[src/rtl/s4ga_stream.sv]
// s4ga_stream: flow-controlled streamed-LUT gate array with epoch-stable output snapshot.
module s4ga_stream #(
  parameter int N = 61,
  parameter int K = 4,
  parameter int SI_W = 4,
  parameter int OUT_W = 8
) (
  input  logic            clk,
  input  logic            rst,
  input  logic [SI_W-1:0] si,
  input  logic            si_valid,
  output logic            si_ready,
  output logic [OUT_W-1:0] dout,
  output logic            epoch,
  output logic            busy
);
  localparam int N_W = $clog2(N + 2);
  localparam int IDX_SEGS = (N_W + SI_W - 1) / SI_W;
  localparam int MASK_W = 2 ** K;
  localparam int MASK_SEGS = (MASK_W + SI_W - 1) / SI_W;
  localparam int MAX_SEGS = IDX_SEGS > MASK_SEGS ? IDX_SEGS : MASK_SEGS;
  localparam int SR_W = (MAX_SEGS > 1 ? MAX_SEGS - 1 : 1) * SI_W;
  localparam int FLD_W = SR_W + SI_W;
  localparam int SEG_W = $clog2(MAX_SEGS) + 1;
  localparam int K_W = $clog2(K + 1);
  localparam int NN_W = $clog2(N);
  logic [SR_W-1:0] sr;
  logic [N-1:0] luts, shifted;
  logic [K-1:0] ins;
  logic q, in_bit, lut, new_bit, fire, idx_phase, last_seg, idx_done, mask_done, wrap;
  logic [K_W-1:0] k;
  logic [SEG_W-1:0] seg;
  logic [NN_W-1:0] n;
  logic [FLD_W-1:0] fld;
  logic [N_W-1:0] idx;
  logic [MASK_W-1:0] mask;
  always_comb begin
    fld = {sr, si};
    idx = fld[N_W-1:0];
    mask = fld[MASK_W-1:0];
    si_ready = ~rst;
    fire = si_valid & si_ready;
    idx_phase = k < K_W'(K);
    last_seg = idx_phase ? seg == SEG_W'(IDX_SEGS - 1) : seg == SEG_W'(MASK_SEGS - 1);
    idx_done = fire & idx_phase & last_seg;
    mask_done = fire & ~idx_phase & last_seg;
    wrap = n == NN_W'(N - 1);
    in_bit = &idx ? 1'b1 : idx == N_W'(2 ** N_W - 2) ? q : idx < N_W'(N) ? luts[idx] : 1'b0;
    lut = mask[ins];
    new_bit = mask_done ? lut : luts[N-1];
    shifted = {luts[N-2:0], new_bit};
    busy = (k != '0) | (seg != '0);
  end
  always_ff @(posedge clk) begin
    if (rst) begin
      sr <= '0;
      luts <= '0;
      ins <= '0;
      q <= 1'b0;
      k <= '0;
      seg <= '0;
      n <= '0;
      dout <= '0;
      epoch <= 1'b0;
    end else begin
      epoch <= mask_done & wrap;
      if (fire) begin
        sr <= fld[SR_W-1:0];
        luts <= shifted;
        seg <= last_seg ? '0 : seg + SEG_W'(1);
      end
      if (idx_done) begin
        ins <= {ins[K-2:0], in_bit};
        k <= k + K_W'(1);
      end
      if (mask_done) begin
        q <= mask[ins[K-2:0]];
        k <= '0;
        n <= wrap ? '0 : n + NN_W'(1);
        if (wrap) dout <= shifted[OUT_W-1:0];
      end
    end
  end
endmodule

[config.mk]
export PLATFORM = asap7
export DESIGN_NAME = s4ga_stream
export DESIGN_NICKNAME = d
export VERILOG_FILES = /design/src/rtl/s4ga_stream.sv
export SDC_FILE = /design/constraint.sdc
export NUM_CORES = 1
export LEC_CHECK = 0
export BUFFER_PORTS_ARGS = -buffer_cell BUFx3_ASAP7_75t_R
export CAP_MARGIN = 20
export CORE_UTILIZATION = 58
export CORNER = BC
export DETAILED_ROUTE_END_ITERATION = 8
export GPL_TIMING_DRIVEN = 0
export PLACE_DENSITY = 0.74
export SYNTH_ARGS = -nofsm -noshare
export SYNTH_HDL_FRONTEND = slang
export SYNTH_SLANG_ARGS = --single-unit
[constraint.sdc]
# times in ps, capacitances in fF
create_clock -name clk -period 390 [get_ports clk]
set_input_delay 78 -clock clk [delete_from_list [all_inputs] [get_ports clk]]
set_output_delay 78 -clock clk [all_outputs]
set_load 1 [all_outputs]
==> metrics.md <==
| Metric | Value |
|---|---|
| Worst Setup Start Kind | `flop` |
| Worst Path Max Fanout | `10` |
| Slowest CP cell | `DFFHQNx1` |
| Maxcap violations | `0` |
| Post-CTS setup buffer count | `0` |
| IO Port Bufs | `14` |
| Setup TNS | `0 ps` |
| Clock skew | `3.74 ps` |
| Final setup fails | `0` |
| First-pass GRT wire length | `roughly 2.1 mm` |
| DR WL/cell | `~2.0 um` |
| Setup CP Type | `reg2out` |
| Total Wirelength | `around 1.3 mm` |
| Drt pass-1 iters | `4` |
| Critical path arrival | `183 ps` |
| Worst IR Drop VDD | `0.00669 V` |
| Period utilisation layout | `between 60% and 70%` |
| Fin area | `76.1 sq um` |
| Yosys warns | `1` |
| Setup crit end kind | `output port` |
| Gr usage total | `9.75%` |
| Cell leakage power | `47.5 nW` |
| Post-Syn Area | `70.6 sq um` |
| Die Span X | `about 13 um` |
| Core Rows | `40` |
| Cells after Synth | `554` |
| XOR/XNOR Fraction of Synth Area | `1.14%` |
| CTS buffer count | `9` |
| Hold-fix buffers, CTS | `0` |
| Final Net Count | `roughly 600` |
| Starting DRT DRC Count | `between 100 and 150` |
| Routed via count | `4819` |
| DRC viols | `0` |
| Slew HR | `81.4%` |
| Synth unique cells | `33` |
| Minimum clock period | `261 ps` |
| Post-synth ARST share | `0%` |
| Req. time, crit path | `312 ps` |
| Commonest non-fill, non-tap cells in the layout | `105 x NAND2x1, 105 x OA211x2, 99 x DFFHQNx1, 78 x INVx1, 35 x BUFx2` |
| Largest net degree at the start of global routing | `18` |
| Total die area | `170 sq um` |
| CP max stage delay | `between 40 and 50 ps` |
| Vias in the first global route | `between 4000 and 5000` |
| Share of cells above drive strength 1 | `a little over a third` |
| Die H | `roughly 13 um` |
| H-tree depth | `3` |
| Vias per cell | `just over 7` |
| Worst slew pin tran | `59.5 ps` |
| Hold WC Path Type | `reg2reg` |
| Worst-path cell chain | `BUFx2, AND4x1, AND3x1, INVx1, BUFx3` |
| Register area share after synthesis | `about two fifths` |
| Compound-Gate Fraction of Synth Area | `25.9%` |
| Largest family of logic cells by synthesized area | `compound AO/OA/AOI/OAI gates` |
| Final Max Tran Viols | `0` |
| IO Pins | `18` |
| Root Driver | `BUFx4` |
| Starting Density | `59.6%` |
| Synthesized net count | `561` |
| Syn_area_per_cell | `0.127 sq um` |
| Power Dens Cells | `10400 nW/um^2` |
| CTS Buffer Depth | `2` |
| Status | `finished clean` |
| HPWL after detailed placement | `~910 um` |
| Area share of fa/ha/maj cells after synthesis | `0%` |
| CTS clock-pin slew for the worst setup and hold paths | `between 20 and 25 ps` |
| Antenna-violating nets left | `0` |
| Clock Latency Late Sink | `52 ps` |
| Core Area | `118 sq um` |
| Simple-gate share of the synthesized area | `22.3%` |
| Layout Utilization | `64.2%` |
| Tot Pwr | `0.790 mW` |
| Inserted Diodes | `0` |
| Clock Sinks | `slightly below 100` |
| GR Overflow Total | `0` |
| Area growth, synth to finish | `7.75%` |
| Main synth FF type | `DFFHQNx1` |
| RSZ-0062 raised after global routing | `no` |
| Max Fclk | `3830 MHz` |
| PostCTS Resize Cnt | `0` |
| RD Place Congestion | `0.545` |
| Placed Area | `74.2 sq um` |
| Seq cells post-synth | `99` |
| Final Hold Viols | `0` |
| CTS tree | `built` |
final cells by class:
cell class	instances	area, sq um
Buffer	42	3.31
Clock buffer	10	1.36
Clock inverter	6	0.554
Fill cell	669	42.3
Inverter	80	3.53
Multi-Input combinational cell	333	34.9
Sequential cell	99	28.9
Tap cell	80	2.33
Timing Repair Buffer	14	1.22
Yosys cell counts (2+ instances only):
library cell / count / share of area, %
NAND2x1: 105 / 13
OA211x2: 105 / 17
DFFHQNx1: 99 / 41
INVx1: 78 / 4.8
BUFx2: 35 / 3.6
OR3x1: 20 / 2.5
AO21x1: 14 / 1.7
AND2x2: 13 / 1.6
OAI21x1: 13 / 2.1
NOR2x1: 12 / 1.5
AND3x1: 10 / 1.2
OR4x1: 6 / 0.87
AOI211x1: 5 / 1.2
OA21x2: 5 / 0.72
AND4x1: 4 / 0.58
BUFx3: 4 / 0.50
XOR2x2: 3 / 0.68
AO211x2: 2 / 0.66
AO221x1: 2 / 0.41
AOI221x1: 2 / 0.58
BUFx6f: 2 / 0.41
INVx2: 2 / 0.17
OR2x2: 2 / 0.25
XNOR2x2: 2 / 0.45
cells by family (layout without fill, tap and decap cells):
kind of cell           after synthesis  in the layout
AND/OR/NAND/NOR                    175            175
AO/OA/AOI/OAI                      153            153
buffers and inverters              122            152
flip-flops                          99             99
XOR/XNOR                             5              5
registers in the layout, summed over array words and instances (netlist names):
name	count
n	6
luts	61
epoch	1
dout	8
ins	4
sr	12
seg	3
q	1
k	3
stage by stage:
stage	setup WS [ps]	instances	hold slack (ps)
floorplan	149	554	34.0
global placement	133	648	34.8
detailed placement	132	648	35.4
CTS	129	664	35.4
global route	122	664	36.2
finish	129	664	35.2
final timing paths:
kind         cells past startpoint  slack (ps)    start  endpoint
max reg2reg                      6         186   seg[0]   dout[0]
min reg2reg                      1          35  luts[2]   dout[3]
min                              1          35  luts[2]   dout[3]
max                              5         129     k[2]      busy
routing by layer:
layer	wire length, um	part of all wire, %	vias to the layer above	global-route usage (%)
M7	0	0	-	0
M1	-	-	1925	-
M3	634	49	212	18.7
M2	563	43	2651	24.1
M6	0	0	0	0
M4	83	6.4	31	2.76
M5	25	1.9	0	2.16
worst max-delay path: cells and delay by family (launching register included):
| kind | cells | cell delay [ps] |
|---|---|---|
| AND/OR/NAND/NOR | 2 | 42 |
| flip-flops | 1 | 45 |
| buffers and inverters | 3 | 44 |
power by group:
part / switching (mW) / internal, mW
combinational: 0.0616 / 0.0616
clock: 0.145 / 0.101
sequential: 0.0187 / 0.403
total: 0.225 / 0.565
Note: power is estimated with default switching activity, not from simulation.
